## config.mk

```make
export PLATFORM = ihp-sg13g2
export DESIGN_NAME = rtoc_dispatcher
export DESIGN_NICKNAME = d
export VERILOG_FILES = /design/src/rtl/rtoc_dispatcher.sv
export SDC_FILE = /design/constraint.sdc
export NUM_CORES = 1
export LEC_CHECK = 0
export BUFFER_PORTS_ARGS = -buffer_cell sg13g2_buf_2
export CAP_MARGIN = 20
export CORE_MARGIN = 20
export CORE_UTILIZATION = 50
export CTS_CLUSTER_DIAMETER = 80
export DETAILED_ROUTE_END_ITERATION = 6
export GPL_ROUTABILITY_DRIVEN = 0
export HOLD_SLACK_MARGIN = 0.1
export PLACE_DENSITY = 0.8
export SLEW_MARGIN = 20
export SYNTH_ARGS = -nofsm -noshare
export SYNTH_HDL_FRONTEND = slang
export SYNTH_SLANG_ARGS = --single-unit
export TNS_END_PERCENT = 50
```

## constraint.sdc

```tcl
create_clock -name i_clk -period 2.9 [get_ports i_clk]
set_clock_uncertainty 0.1 [all_clocks]
set_input_delay 0.58 -clock i_clk [delete_from_list [all_inputs] [get_ports i_clk]]
set_output_delay 0.58 -clock i_clk [all_outputs]
set_load 0.05 [all_outputs]
```

## src/rtl/rtoc_dispatcher.sv

```systemverilog
// RTOC dispatcher: host command fan-out to 4 RTOC cores, run/flush sequencing and error reporting.
// Optional RTOC_BACKPRESSURE_EN: cmd_ready also gated by core_full of the addressed channel.
module rtoc_dispatcher #(
  parameter int FLUSH_CYCLES = 4,
  parameter int DROP_CNT_W   = 16
) (
  input  logic                  i_clk,
  input  logic                  i_reset,
  input  logic                  i_cmd_valid,
  output logic                  o_cmd_ready,
  input  logic [1:0]            i_cmd_chan,
  input  logic [127:0]          i_cmd_data,
  input  logic                  i_ctrl_start,
  input  logic                  i_ctrl_stop,
  input  logic                  i_ctrl_flush,
  output logic [3:0]            o_core_write,
  output logic [127:0]          o_core_din,
  output logic [3:0]            o_core_auto_start,
  output logic [3:0]            o_core_flush,
  input  logic [3:0]            i_core_full,
  input  logic [3:0]            i_core_ts_err,
  input  logic [3:0]            i_core_ovf_err,
  output logic                  o_err_valid,
  input  logic                  i_err_ack,
  output logic [1:0]            o_err_chan,
  output logic                  o_err_type,
  output logic [1:0]            o_state,
  output logic [DROP_CNT_W-1:0] o_err_drop_count
);

  typedef enum logic [1:0] {S_IDLE = 2'd0, S_RUN = 2'd1, S_FLUSH = 2'd2} state_t;
  localparam int FC_W = (FLUSH_CYCLES < 2) ? 1 : $clog2(FLUSH_CYCLES);

  state_t                r_state, w_state_nxt;
  logic [FC_W-1:0]       r_flush_cnt;
  logic [3:0]            r_core_write, r_core_auto_start, r_core_flush;
  logic [127:0]          r_core_din;
  logic [3:0]            r_ts_pend, r_ovf_pend;
  logic                  r_err_valid, r_err_type;
  logic [1:0]            r_err_chan, r_rr_ptr;
  logic [DROP_CNT_W-1:0] r_drop_cnt;

  logic                  w_enter_flush, w_active, w_accept, w_ack;
  logic [3:0]            w_ts_hit, w_ovf_hit, w_ts_clr, w_ovf_clr, w_ts_drop, w_ovf_drop;
  logic [3:0]            w_ts_pend_nxt, w_ovf_pend_nxt;
  logic [DROP_CNT_W+3:0] w_drop_sum;
  logic                  w_gnt_found, w_gnt_type, w_gnt_other;
  logic [1:0]            w_gnt_chan, w_idx;

  // Control priority: flush > stop > start; all pulses ignored in FLUSH.
  always_comb begin
    w_state_nxt = r_state;
    case (r_state)
      S_IDLE:  if (i_ctrl_flush) w_state_nxt = S_FLUSH;
               else if (i_ctrl_start) w_state_nxt = S_RUN;
      S_RUN:   if (i_ctrl_flush) w_state_nxt = S_FLUSH;
               else if (i_ctrl_stop) w_state_nxt = S_IDLE;
      S_FLUSH: if (r_flush_cnt == '0) w_state_nxt = S_IDLE;
      default: w_state_nxt = S_IDLE;
    endcase
  end

  assign w_enter_flush = (r_state != S_FLUSH) && (w_state_nxt == S_FLUSH);
  assign w_active      = (r_state != S_FLUSH);

`ifdef RTOC_BACKPRESSURE_EN
  assign o_cmd_ready = !i_reset && w_active && !i_core_full[i_cmd_chan];
`else
  assign o_cmd_ready = !i_reset && w_active;
`endif
  assign w_accept = i_cmd_valid && o_cmd_ready;

  // A new error pulse in the cycle its bit is acked keeps the bit set and is not a drop.
  assign w_ack          = r_err_valid && i_err_ack;
  assign w_ts_hit       = w_active ? i_core_ts_err  : 4'b0;
  assign w_ovf_hit      = w_active ? i_core_ovf_err : 4'b0;
  assign w_ts_clr       = (w_ack &&  r_err_type) ? (4'b0001 << r_err_chan) : 4'b0;
  assign w_ovf_clr      = (w_ack && !r_err_type) ? (4'b0001 << r_err_chan) : 4'b0;
  assign w_ts_drop      = w_ts_hit  & r_ts_pend  & ~w_ts_clr;
  assign w_ovf_drop     = w_ovf_hit & r_ovf_pend & ~w_ovf_clr;
  assign w_ts_pend_nxt  = (r_ts_pend  & ~w_ts_clr)  | w_ts_hit;
  assign w_ovf_pend_nxt = (r_ovf_pend & ~w_ovf_clr) | w_ovf_hit;
  assign w_drop_sum     = {4'b0, r_drop_cnt} + (DROP_CNT_W+4)'($countones({w_ts_drop, w_ovf_drop}));

  // Round-robin search from the channel after the pointer; ts beats ovf within a channel.
  always_comb begin
    w_gnt_found = 1'b0;
    w_gnt_chan  = 2'd0;
    w_gnt_type  = 1'b0;
    w_gnt_other = 1'b0;
    w_idx       = 2'd0;
    for (int k = 1; k <= 4; k++) begin
      w_idx = r_rr_ptr + 2'(k);
      if (!w_gnt_found && (r_ts_pend[w_idx] || r_ovf_pend[w_idx])) begin
        w_gnt_found = 1'b1;
        w_gnt_chan  = w_idx;
        w_gnt_type  = r_ts_pend[w_idx];
        w_gnt_other = r_ts_pend[w_idx] && r_ovf_pend[w_idx];
      end
    end
  end

  always_ff @(posedge i_clk) begin
    if (i_reset) begin
      r_state           <= S_IDLE;
      r_flush_cnt       <= '0;
      r_core_write      <= 4'b0;
      r_core_din        <= '0;
      r_core_auto_start <= 4'b0;
      r_core_flush      <= 4'hF;
      r_ts_pend         <= 4'b0;
      r_ovf_pend        <= 4'b0;
      r_err_valid       <= 1'b0;
      r_err_chan        <= 2'd0;
      r_err_type        <= 1'b0;
      r_rr_ptr          <= 2'd0;
      r_drop_cnt        <= '0;
    end else begin
      r_state           <= w_state_nxt;
      if (w_enter_flush)
        r_flush_cnt <= FC_W'(FLUSH_CYCLES - 1);
      else if (r_state == S_FLUSH && r_flush_cnt != '0)
        r_flush_cnt <= r_flush_cnt - 1'b1;
      r_core_flush      <= (w_state_nxt == S_FLUSH) ? 4'hF : 4'h0;
      r_core_auto_start <= (w_state_nxt == S_RUN)   ? 4'hF : 4'h0;
      r_core_write      <= w_accept ? (4'b0001 << i_cmd_chan) : 4'b0;
      if (w_accept)
        r_core_din <= i_cmd_data;
      if (w_enter_flush) begin
        r_ts_pend  <= 4'b0;
        r_ovf_pend <= 4'b0;
      end else begin
        r_ts_pend  <= w_ts_pend_nxt;
        r_ovf_pend <= w_ovf_pend_nxt;
      end
      if (w_drop_sum[DROP_CNT_W+3:DROP_CNT_W] != 4'b0)
        r_drop_cnt <= '1;
      else
        r_drop_cnt <= w_drop_sum[DROP_CNT_W-1:0];
      // Pointer only moves once a channel has nothing left to report.
      if (w_enter_flush || w_ack) begin
        r_err_valid <= 1'b0;
      end else if (!r_err_valid && w_active && w_gnt_found) begin
        r_err_valid <= 1'b1;
        r_err_chan  <= w_gnt_chan;
        r_err_type  <= w_gnt_type;
        if (!w_gnt_other)
          r_rr_ptr <= w_gnt_chan;
      end
    end
  end

  assign o_core_write      = r_core_write;
  assign o_core_din        = r_core_din;
  assign o_core_auto_start = r_core_auto_start;
  assign o_core_flush      = r_core_flush;
  assign o_err_valid       = r_err_valid;
  assign o_err_chan        = r_err_chan;
  assign o_err_type        = r_err_type;
  assign o_state           = r_state;
  assign o_err_drop_count  = r_drop_cnt;

endmodule
```

# Word-level counts from Yosys, hierarchy flattened
# Cells that the tools add are included.
[word_totals] reg_bits=174 input_bits=149 out_inout_bits=163 word_cells=133
[op_classes] addsub=12 n_lt_le_gt_ge=4 eq_ne=5 n_shift=2 muxes=47 n_bitwise=13 n_reduce_logical=37
[ops] operator="bitwise AND 4 bit" count=6
[ops] operator="2-to-1 mux 4 bit" count=6
[ops] operator="2-to-1 mux 2 bit" count=11
[ops] operator="2-to-1 mux 1 bit" count=20
[ops] operator="adder 16 x 4 -> 17 bit" count=1
[ops] operator="binary-select mux 1 bit (select 2 bit)" count=8
[ops] operator="logical AND 1 bit" count=16
[ops] operator="2-to-1 mux 16 bit" count=1
[ops] operator="less-than comparator 2 x 3 -> 1 bit, second input constant" count=4
[ops] operator="adder 1 x 1 -> 2 bit" count=4
[ops] operator="NOT 4 bit" count=2
[ops] operator="OR 4 bit" count=2
[ops] operator="left shift 1 x 2 -> 4 bit, first input constant" count=2
[ops] operator="adder 2 x 2 -> 3 bit" count=2
[ops] operator="zero test 1 bit" count=6
[ops] operator="one-hot mux 2 bit (3 select lines)" count=1
[ops] operator="OR reduction 2 bit" count=3
[ops] operator="logical OR 1 bit" count=5
[ops] operator="adder 2 bit, second input constant" count=2
[ops] operator="adder 3 x 3 -> 4 bit" count=1
[ops] operator="equality test 2 x 1 -> 1 bit, second input constant" count=2
[ops] operator="equality test 2 bit, second input constant" count=2
[ops] operator="zero test 2 bit" count=2
[ops] operator="nonzero test 2 bit" count=2
[ops] operator="other kinds (7)" count=9

# Longest topological paths before layout
# Gate-level depths: netlist of the first run.
[depth] ltp_word=16 ltp_mapped=15 depth_no_buf=11

# Worst setup path before layout of the first run
# Ideal clock, no wire load.
[synth_timing] path_type="in2reg" from="input port i_err_ack" to="register r_drop_cnt[15], in the netlist o_err_drop_count[15]" setup_ns=0.126 t_arrival_ns=2.323 t_required_ns=2.674 path_slack_ns=0.351 cell_stages=15 path_buffers=4 path_cell_list="nand3b_1 -> buf_4 -> or3_1 -> a22oi_1 -> buf_2 -> a21o_1 -> buf_4 -> nand2_1 -> and3_1 -> a221oi_1 -> a221oi_1 -> nor3_2 -> buf_8 -> nand4_1 -> a21oi_1"
[synth_via] elab_chain_cells=11 word_cells_on_any_way=19 cone_classes="8 x add/sub; 3 x mux; 4 x bitwise; 4 x reduce/logical"
[synth_rtl] element="start: declaration" line="24" rtl="input logic i_err_ack,"
[synth_rtl] element="logical AND 1 bit *" line="74" rtl="assign w_ack = r_err_valid && i_err_ack;"
[synth_rtl] element="logical AND 1 bit, on equally long branches" line="78, 77"
[synth_rtl] element="2-to-1 mux 4 bit, on equally long branches" line="78, 77"
[synth_rtl] element="NOT 4 bit, on equally long branches" line="80, 79"
[synth_rtl] element="bitwise AND 4 bit, on equally long branches" line="80, 79"
[synth_rtl] element="adder 1 x 1 -> 2 bit (not written as such)" line="83" rtl="assign w_drop_sum = {4'b0, r_drop_cnt} + (DROP_CNT_W+4)'($countones({w_ts_drop, w_ovf_drop}));"
[synth_rtl] element="adder 2 x 2 -> 3 bit (not written as such)" line="83"
[synth_rtl] element="adder 3 x 3 -> 4 bit (not written as such) *" line="83"
[synth_rtl] element="adder 16 x 4 -> 17 bit *" line="83"
[synth_rtl] element="nonzero test 4 bit" line="136" rtl="if (w_drop_sum[DROP_CNT_W+3:DROP_CNT_W] != 4'b0)"
[synth_rtl] element="2-to-1 mux 16 bit *" line="136"
[synth_rtl] element="end signal: assignment" line="139" rtl="r_drop_cnt <= w_drop_sum[DROP_CNT_W-1:0];"
[synth_rtl] element="end: declaration" line="41" rtl="logic [DROP_CNT_W-1:0] r_drop_cnt;"
# Mark *: on every way between the ends. The rest lies on a longest branch, timed or not.
# A chain may end at the register's enable or synchronous reset.

# Worst setup path in the final report of the first run
[layout_timing] from="input port i_err_ack" to="register r_drop_cnt[5], in the netlist o_err_drop_count[5]"
# Same word-level chain as after synthesis.

==> impl_metrics.csv, run 1 <==
group,metric,value,unit
layout,fin_nets,1622,
routing,ant_nets,0,
clocking,cts_root_buf,"buf_8",
placement,port_buffers,307,
clocking,cts_tree,"built",
logic_synthesis,synth_area_leaders,"dfrbpq_1 (55%), nand2_1 (14%), o21ai_1 (9.4%)",
sta,clock.fmax,397,MHz
routing,post_drt_via_cell_ratio,5.30,
worst_setup_path,arrival,2.64,ns
routing,route.metal3.wl,15.4,mm
clocking,numCtsBuffers,49,
outcome,violations,"max-fanout violations",
sta,worst_slack,0.384,ns
worst_setup_path,path_max_fanout,8,
power_and_ir_drop,leakagePower,643,nW
flow_run,drv_cap,0,
clocking,postCtsSetupBuffers,0,
grt,antenna_found_initial,0,
worst_setup_path,cp_data_required_time,3.03,ns
placement,dpl-instance-area,0.0190,mm²
routing,drc,0,
grt,grt_pass1_wl,54.8,mm
sta,worst_slew_pin_slew,0.398,ns
grt,track_usage,10.7,%
logic_synthesis,avgSynthCellArea,16.0,µm²
clocking,cts_sinks,167,
logic_synthesis,synth_top_area_cell,"dfrbpq_1",
floorplanning,rows,44,
logic_synthesis,ys_warn_count,1,
floorplanning,dieArea,0.0451,mm²
logic_synthesis,synth_seq_area_share,55.1,%
layout,finalNonFillerCells,1478,
sta,period_share,86.8,%
power_and_ir_drop,peakVddDrop,7.71,mV
grt,grt_overflow_total,0,
placement,dpl_worst_slack,0.0566,ns
layout,mostFrequentLayoutCells,"buf_2 (313), nand2_1 (286), dfrbpq_1 (167), tiehi (167), o21ai_1 (154)",
routing,metal2Wirelength,20.5,mm
clocking,clkTransAtPathRegs,0.03,ns
layout,antenna-diode-count,0,
floorplanning,start_util,52.0,%
routing,totalWireLength,37.1,mm
layout,syn_to_final_growth,38.1,%
logic_synthesis,synth_area,0.0149,mm²
layout,final_common_cell,"buf_2",
clocking,clock_latency,0.37,ns
grt,grt_pass1_vias,7947,
logic_synthesis,synth_cells,928,
floorplanning,coreArea,0.0286,mm²
sta,fin_crit,2.52,ns
logic_synthesis,synthDistinctLibCells,34,
floorplanning,die_w,212,µm
layout,register_area,0.00818,mm²
layout,multiInputGateArea,0.00596,mm²
placement,dp_cells,1422,
layout,fin_area,0.0205,mm²
worst_hold_path,hold_class,"reg -> reg",
sta,drv_fanout,1,
routing,highest_layer,"Metal4",
clocking,htree_levels,5,
worst_setup_path,path_class,"in -> reg",
floorplanning,nWellTaps,0,
sta,rsz0062_at_grt,"false",
clocking,cts-resized-gates,0,
floorplanning,ioPinCount,312,
sta,final_hold_viol_count,0,
logic_synthesis,synth_top_area_share,55.1,%
layout,drive_gt1_share,25.1,%
routing,drt_iter0_drc,366,
routing,firstDrtPassIters,4,
routing,metal4_length,1.16,mm
sta,finalSetupViolCount,0,
sta,fin_tns_setup,0,ns
grt,grt_max_degree,17,
routing,wl_per_cell,25.1,µm
sta,slew_headroom,84.1,%
clocking,clk_path_buf_depth,3,
power_and_ir_drop,p_per_area,339,mW/mm²
worst_setup_path,worstSetupEndpointType,"flip-flop",
placement,dpl.hpwl,30.1,mm
worst_setup_path,critPathLaunchType,"primary input",
sta,slew_violations,0,
floorplanning,die_y,212,µm
clocking,hold_buffers,0,
routing,via_count,7833,
outcome,status,"finished, violations left",
logic_synthesis,ys_seq_elements,167,
layout,num-fill-cells,1344,
## path summary, 6_finish.rpt
path	start	slack, ns	cells after the start	to
worst max-delay path	i_err_ack	0.38	14	o_err_drop_count[5]
worst min-delay path	o_core_din[15]	0.19	2	o_core_din[15]
worst max register to register	o_err_chan[0]	0.41	13	o_err_drop_count[5]
worst min register to register	o_core_din[15]	0.19	2	o_core_din[15]
## cell type report
type                            count  share of cell area [%]
Sequential cell                   167                    39.9
Inverter                           19                   0.504
Clock buffer                       49                    7.33
Timing Repair Buffer              402                    17.1
Multi-Input combinational cell    667                    29.1
Clock inverter                      7                   0.186
Tie cell                          167                    5.91
## registers in the layout, indices dropped and copies added (netlist names)
register and flops:
o_core_din 128, o_err_drop_count 16, o_core_write 4, r_ovf_pend 4
r_ts_pend 4, o_err_chan 2, r_flush_cnt 2, r_rr_ptr 2
o_core_auto_start 1, o_core_flush 1, o_err_type 1, o_err_valid 1
o_state 1
## stage by stage
stage	util [%]	power, mW	hold WS [ns]
after floorplan	-	4.25	0.197
after global placement	66.4	4.55	0.181
after detailed placement	66.4	4.58	0.185
after CTS	71.8	6.98	0.193
after global routing	71.8	7.18	0.203
final	71.8	6.96	0.191
## cells by family after synthesis
group                  after synthesis  synth area share (%)
buffers and inverters               93                  4.74
other                                1                0.0489
flip-flops                         167                  55.1
AO/OA/AOI/OAI                      224                  14.4
multiplexers                        16                  1.95
XOR/XNOR                            14                  1.37
AND/OR/NAND/NOR                    413                  22.4
## Yosys cell counts (all sizes together)
library cell	n
a21o	9
a21oi	42
a221oi	10
a22oi	9
and2	13
and3	9
and4	6
buf	74
dfrbpq	167
inv	19
mux2	16
nand2	287
nand2b	11
nand3	13
nand3b	4
nand4	7
nor2	23
nor2b	8
nor3	22
nor4	2
o21ai	154
or2	5
or3	2
or4	1
tiehi	1
xnor2	11
xor2	3
## layer usage
layer	vias up	GRT usage, %
Metal1	4164	-
Metal2	3489	28.1
Metal3	180	15.9
Metal4	0	0.325
Metal5	-	0
## power by group
part | switching, mW | total, mW | internal [mW]
sequential | 0.0945 | 3.45 | 3.36
clock | 0.754 | 2.40 | 1.64
combinational | 0.724 | 1.12 | 0.391
total | 1.57 | 6.96 | 5.39
## critical path: stages
cell      delay (ns)
buf_2           0.07
nand3b_1        0.10
buf_1           0.13
or2_1           0.14
a22oi_1         0.17
and3_1          0.26
o21ai_1         0.12
and3_1          0.11
a221oi_1        0.16
a221oi_1        0.16
nor3_2          0.23
buf_1           0.16
nand2_2         0.13
a21oi_1         0.12
(Power assumes the default switching activity.)
==> inputs of run 2 (changes only) <==
- CELL_PAD_IN_SITES_DETAIL_PLACEMENT: default -> 0
- CELL_PAD_IN_SITES_GLOBAL_PLACEMENT: default -> 1
- CORE_UTILIZATION: 50 -> 39
- PLACE_DENSITY: 0.8 -> default
- PLACE_DENSITY_LB_ADDON: default -> 0.1
==> impl_metrics.csv, run 2 (synthesized netlist as in run 1, its figures left out) <==
group,metric,value,unit
outcome,status,"finished, violations left",
outcome,violations,"max-fanout violations",
placement,dpl.hpwl,30.6,mm
grt,grt_pass1_wl,54.9,mm
sta,clock.fmax,403,MHz
worst_setup_path,path_max_fanout,8,
routing,ant_nets,0,
worst_setup_path,path_class,"in -> reg",
floorplanning,dieArea,0.0553,mm²
routing,wl_per_cell,25.1,µm
power_and_ir_drop,peakVddDrop,6.98,mV
sta,period_share,85.6,%
worst_setup_path,cp_data_required_time,3.04,ns
routing,drc,0,
layout,fin_nets,1620,
sta,drv_fanout,1,
floorplanning,die_y,235,µm
clocking,htree_levels,5,
worst_setup_path,worstSetupEndpointType,"flip-flop",
routing,drt_iter0_drc,259,
floorplanning,start_util,40.3,%
sta,final_hold_viol_count,0,
layout,antenna-diode-count,0,
grt,grt_max_degree,17,
floorplanning,ioPinCount,312,
worst_setup_path,path_delay_family,"simple AND/OR/NAND/NOR gates",
clocking,clkTransAtPathRegs,0.03,ns
clocking,cts_sinks,167,
clocking,cts_tree,"built",
sta,slew_headroom,83.5,%
layout,largest_reg_flops,128,
layout,mostFrequentLayoutCells,"buf_2 (309), nand2_1 (286), dfrbpq_1 (167), tiehi (167), o21ai_1 (154)",
clocking,cts_root_buf,"buf_8",
clocking,postCtsSetupBuffers,0,
floorplanning,nWellTaps,0,
clocking,cts-resized-gates,0,
placement,port_buffers,307,
worst_setup_path,crit_slowest_cell,"and3_1",
flow_run,drv_cap,0,
grt,grt_pass1_vias,7832,
routing,totalWireLength,37.0,mm
worst_setup_path,critPathLaunchType,"primary input",
floorplanning,die_w,235,µm
layout,final_util,55.6,%
sta,fin_tns_setup,0,ns
clocking,clock_latency,0.37,ns
power_and_ir_drop,leakagePower,1120,nW
grt,grt_overflow_total,0,
grt,antenna_found_initial,0,
worst_hold_path,hold_class,"reg -> reg",
worst_setup_path,path_cells,"buf_2 -> nand3b_1 -> buf_1 -> or2_1 -> a22oi_1 -> and3_1 -> nor3_2 -> or2_1 -> a221oi_1 -> a221oi_1 -> nor3_2 -> buf_1 -> nand2_2 -> a21oi_1",
sta,slew_violations,0,
layout,syn_to_final_growth,37.9,%
clocking,numCtsBuffers,49,
sta,fin_crit,2.48,ns
worst_setup_path,max_stage_delay,0.25,ns
layout,drive_gt1_share,24.8,%
sta,finalSetupViolCount,0,
clocking,hold_buffers,0,
worst_setup_path,arrival,2.62,ns
worst_setup_path,critPathBufInv,3,
routing,post_drt_via_cell_ratio,5.13,
floorplanning,coreArea,0.0368,mm²
routing,via_count,7568,
sta,worst_slew_pin_slew,0.414,ns
grt,track_usage,8.78,%
power_and_ir_drop,p_per_area,340,mW/mm²
routing,firstDrtPassIters,4,
clocking,clk_path_buf_depth,3,
sta,rsz0062_at_grt,"false",
floorplanning,rows,50,
layout,final_common_cell,"buf_2",
-- run 2: cell types whose count changed in the layout (fill, tap and decap cells not counted), sizes merged --
cell  before  now
buf      451  449
-- run 2: worst paths after layout --
check | endpoint | from | slack (ns) | depth (start not counted)
max reg2reg | o_err_drop_count[0] | o_err_chan[0] | 0.45 | 13
min reg2reg | o_core_din[7] | o_core_din[7] | 0.19 | 2
min | o_core_din[7] | o_core_din[7] | 0.19 | 2
max | o_err_drop_count[0] | i_err_ack | 0.42 | 14
-- run 2: power by group --
group,internal [mW],total (mW),switching (mW)
Clock,1.64,2.41,0.763
Combinational,0.389,1.11,0.716
Sequential,3.36,3.44,0.0893
Total,5.39,6.96,1.57
-- run 2: metal layers --
metal   vias up  track usage (%)  wire length [µm]
Metal1     4163                -                 -
Metal2     3344             21.1             19500
Metal3       61             14.7             17000
Metal4        0           0.0714               499
Metal5        -                0                 0
-- run 2: final cells by class --
cell class / instances / area, µm²
fill: 2172 / 16300
sequential: 167 / 8180
multi-input combinational: 667 / 5960
timing repair buffer: 400 / 3480
clock buffer: 49 / 1500
tie: 167 / 1210
inverter: 19 / 103
clock inverter: 7 / 38.1
-- run 2: metrics by stage --
stage                     setup slack, ns  power [mW]  area, µm²  cells  hold WS (ns)
after global routing                0.164        7.22      20500   1476         0.199
final                               0.416        6.96      20500   1476         0.187
after CTS                           0.443        7.01      20500   1476         0.192
after global placement             0.0808        4.57      18900   1420         0.180
after detailed placement           0.0422        4.58      18900   1420         0.185
after floorplan                     0.351        4.25      16100   1094         0.197
-- run 2: worst min-delay path, stage by stage, from the launching register on --
cell and delay, ns:
dfrbpq_1 0.17, nand2_1 0.04, o21ai_1 0.05
==> inputs of run 3 (changes only) <==
--- a/config.mk
+++ b/config.mk
@@ -7,5 +7,4 @@
 export LEC_CHECK = 0
 export BUFFER_PORTS_ARGS = -buffer_cell sg13g2_buf_2
-export CAP_MARGIN = 20
 export CELL_PAD_IN_SITES_DETAIL_PLACEMENT = 0
 export CELL_PAD_IN_SITES_GLOBAL_PLACEMENT = 1
==> constraint.sdc (replaced) <==
create_clock -name i_clk -period 2.9 [get_ports i_clk]
set_clock_uncertainty 0.1 [all_clocks]
set_input_delay 0.435 -clock i_clk [delete_from_list [all_inputs] [get_ports i_clk]]
set_output_delay 0.435 -clock i_clk [all_outputs]
set_load 0.05 [all_outputs]
==> impl_metrics.csv, run 3 (synthesized netlist as in run 1, its figures left out) <==
group,metric,value,unit
routing,drc,0,
sta,rsz0062_at_grt,"false",
grt,grt_max_degree,17,
floorplanning,die_y,235,µm
routing,drt_iter0_drc,301,
sta,period_share,85.0,%
sta,slew_violations,0,
layout,register_area,0.00818,mm²
clocking,clock_latency,0.37,ns
routing,firstDrtPassIters,4,
layout,drive_gt1_share,24.4,%
clocking,cts_root_buf,"buf_8",
worst_setup_path,worstSetupEndpointType,"flip-flop",
routing,ant_nets,0,
worst_setup_path,cp_data_required_time,3.05,ns
layout,mostFrequentLayoutCells,"buf_2 (311), nand2_1 (286), dfrbpq_1 (167), tiehi (167), o21ai_1 (154)",
outcome,status,"finished, violations left",
worst_setup_path,critPathLaunch,"o_err_chan[0]",
worst_setup_path,critPathBufInv,2,
routing,via_count,7556,
layout,fin_nets,1652,
sta,clock.fmax,406,MHz
routing,wl_per_cell,24.7,µm
worst_hold_path,hold_class,"in -> reg",
sta,hold-worst-slack,0.123,ns
layout,syn_to_final_growth,41.4,%
routing,metal4_length,355,µm
sta,slew_headroom,83.3,%
routing,post_drt_via_cell_ratio,5.01,
worst_setup_path,path_class,"reg -> reg",
worst_setup_path,max_stage_delay,0.25,ns
placement,dpl_worst_slack,0.200,ns
clocking,clk_path_buf_depth,3,
grt,track_usage,8.83,%
worst_setup_path,path_cells,"nand3b_1 -> buf_1 -> or2_1 -> a22oi_1 -> and3_1 -> nor3_2 -> or2_1 -> a221oi_1 -> a221oi_1 -> nor3_2 -> buf_4 -> and4_1 -> nor3_1",
power_and_ir_drop,leakagePower,1110,nW
worst_setup_path,crit_slowest_cell,"nor3_2",
floorplanning,ioPinCount,312,
clocking,clkTransAtPathRegs,0.03,ns
power_and_ir_drop,peakVddDrop,6.04,mV
sta,fin_crit,2.47,ns
sta,fin_tns_setup,0,ns
routing,metal2Wirelength,20.0,mm
grt,grt_overflow_total,0,
worst_setup_path,path_max_fanout,8,
worst_setup_path,critPathLaunchType,"flip-flop",
clocking,htree_levels,5,
layout,multiInputGateArea,0.00596,mm²
outcome,violations,"max-fanout violations",
layout,largest_reg_flops,128,
flow_run,drv_cap,0,
floorplanning,rows,50,
clocking,numCtsBuffers,49,
floorplanning,start_util,40.3,%
worst_setup_path,regToRegStartpoint,"o_err_chan[0]",
sta,finalSetupViolCount,0,
clocking,cts_sinks,167,
sta,final_hold_viol_count,0,
clocking,cts_tree,"built",
placement,dpl.hpwl,30.3,mm
floorplanning,dieArea,0.0553,mm²
sta,drv_fanout,1,
worst_setup_path,arrival,2.61,ns
grt,antenna_found_initial,0,
power_and_ir_drop,p_per_area,333,mW/mm²
sta,worst_slew_pin_slew,0.418,ns
sta,worst_slack,0.435,ns
routing,totalWireLength,37.3,mm
worst_hold_path,worstHoldStart,"i_cmd_data[52]",
layout,num-fill-cells,2082,
floorplanning,nWellTaps,0,
placement,port_buffers,307,
floorplanning,die_w,235,µm
routing,highest_layer,"Metal4",
layout,antenna-diode-count,0,
grt,grt_pass1_vias,8087,
clocking,cts-resized-gates,0,
layout,final_common_cell,"buf_2",
routing,route.metal3.wl,16.9,mm
worst_setup_path,path_delay_family,"simple AND/OR/NAND/NOR gates",
grt,grt_pass1_wl,55.5,mm
floorplanning,coreArea,0.0368,mm²
-- run 3: worst register-to-register path, stage by stage, from the launching register on --
cell	delay [ns]
dfrbpq_1	0.22
nand3b_1	0.11
buf_1	0.14
or2_1	0.15
a22oi_1	0.18
and3_1	0.25
nor3_2	0.08
or2_1	0.12
a221oi_1	0.18
a221oi_1	0.16
nor3_2	0.25
buf_4	0.19
and4_1	0.15
nor3_1	0.05
-- run 3: metal layers --
layer,up-vias,track usage [%]
Metal1,4227,-
Metal2,3280,21.3
Metal3,49,14.8
Metal4,0,0
Metal5,-,0
-- run 3: final timing paths --
check / end / slack [ns] / cells after the start
setup / recovery: o_err_drop_count[12] / 0.43 / 13
hold / removal: o_core_din[52] / 0.12 / 3
setup reg to reg: o_err_drop_count[12] / 0.43 / 13
hold reg to reg: o_core_din[1] / 0.19 / 2
-- run 3: through the flow --
step / util (%) / std cells / cell area (µm²) / power [mW]
detailed placement: 51.4 / 1419 / 18900 / 4.58
global placement: 51.4 / 1419 / 18900 / 4.57
finish: 57.0 / 1508 / 21000 / 7.00
floorplan: - / 1094 / 16100 / 4.25
CTS: 56.7 / 1500 / 20900 / 7.04
global route: 57.0 / 1508 / 21000 / 7.27
-- run 3: timing repair --
action / in CTS / in global routing
endpoints found under the hold margin: 25 / 8
setup endpoints to repair: 0 / 0
hold buffers: 25 / 8
setup buffers: 0 / 0
-- run 3: layout make-up --
type                            count  share of cell area, %
Clock buffer                       49                   7.16
Clock inverter                      7                  0.181
Inverter                           19                  0.492
Multi-Input combinational cell    667                   28.4
Sequential cell                   167                   38.9
Tie cell                          167                   5.77
Timing Repair Buffer              432                   19.1
-- run 3: power breakdown --
part | internal [mW] | switching [mW] | total (mW)
logic | 0.413 | 0.722 | 1.13
registers | 3.36 | 0.0914 | 3.45
clock network | 1.64 | 0.774 | 2.42
total | 5.41 | 1.59 | 7.00
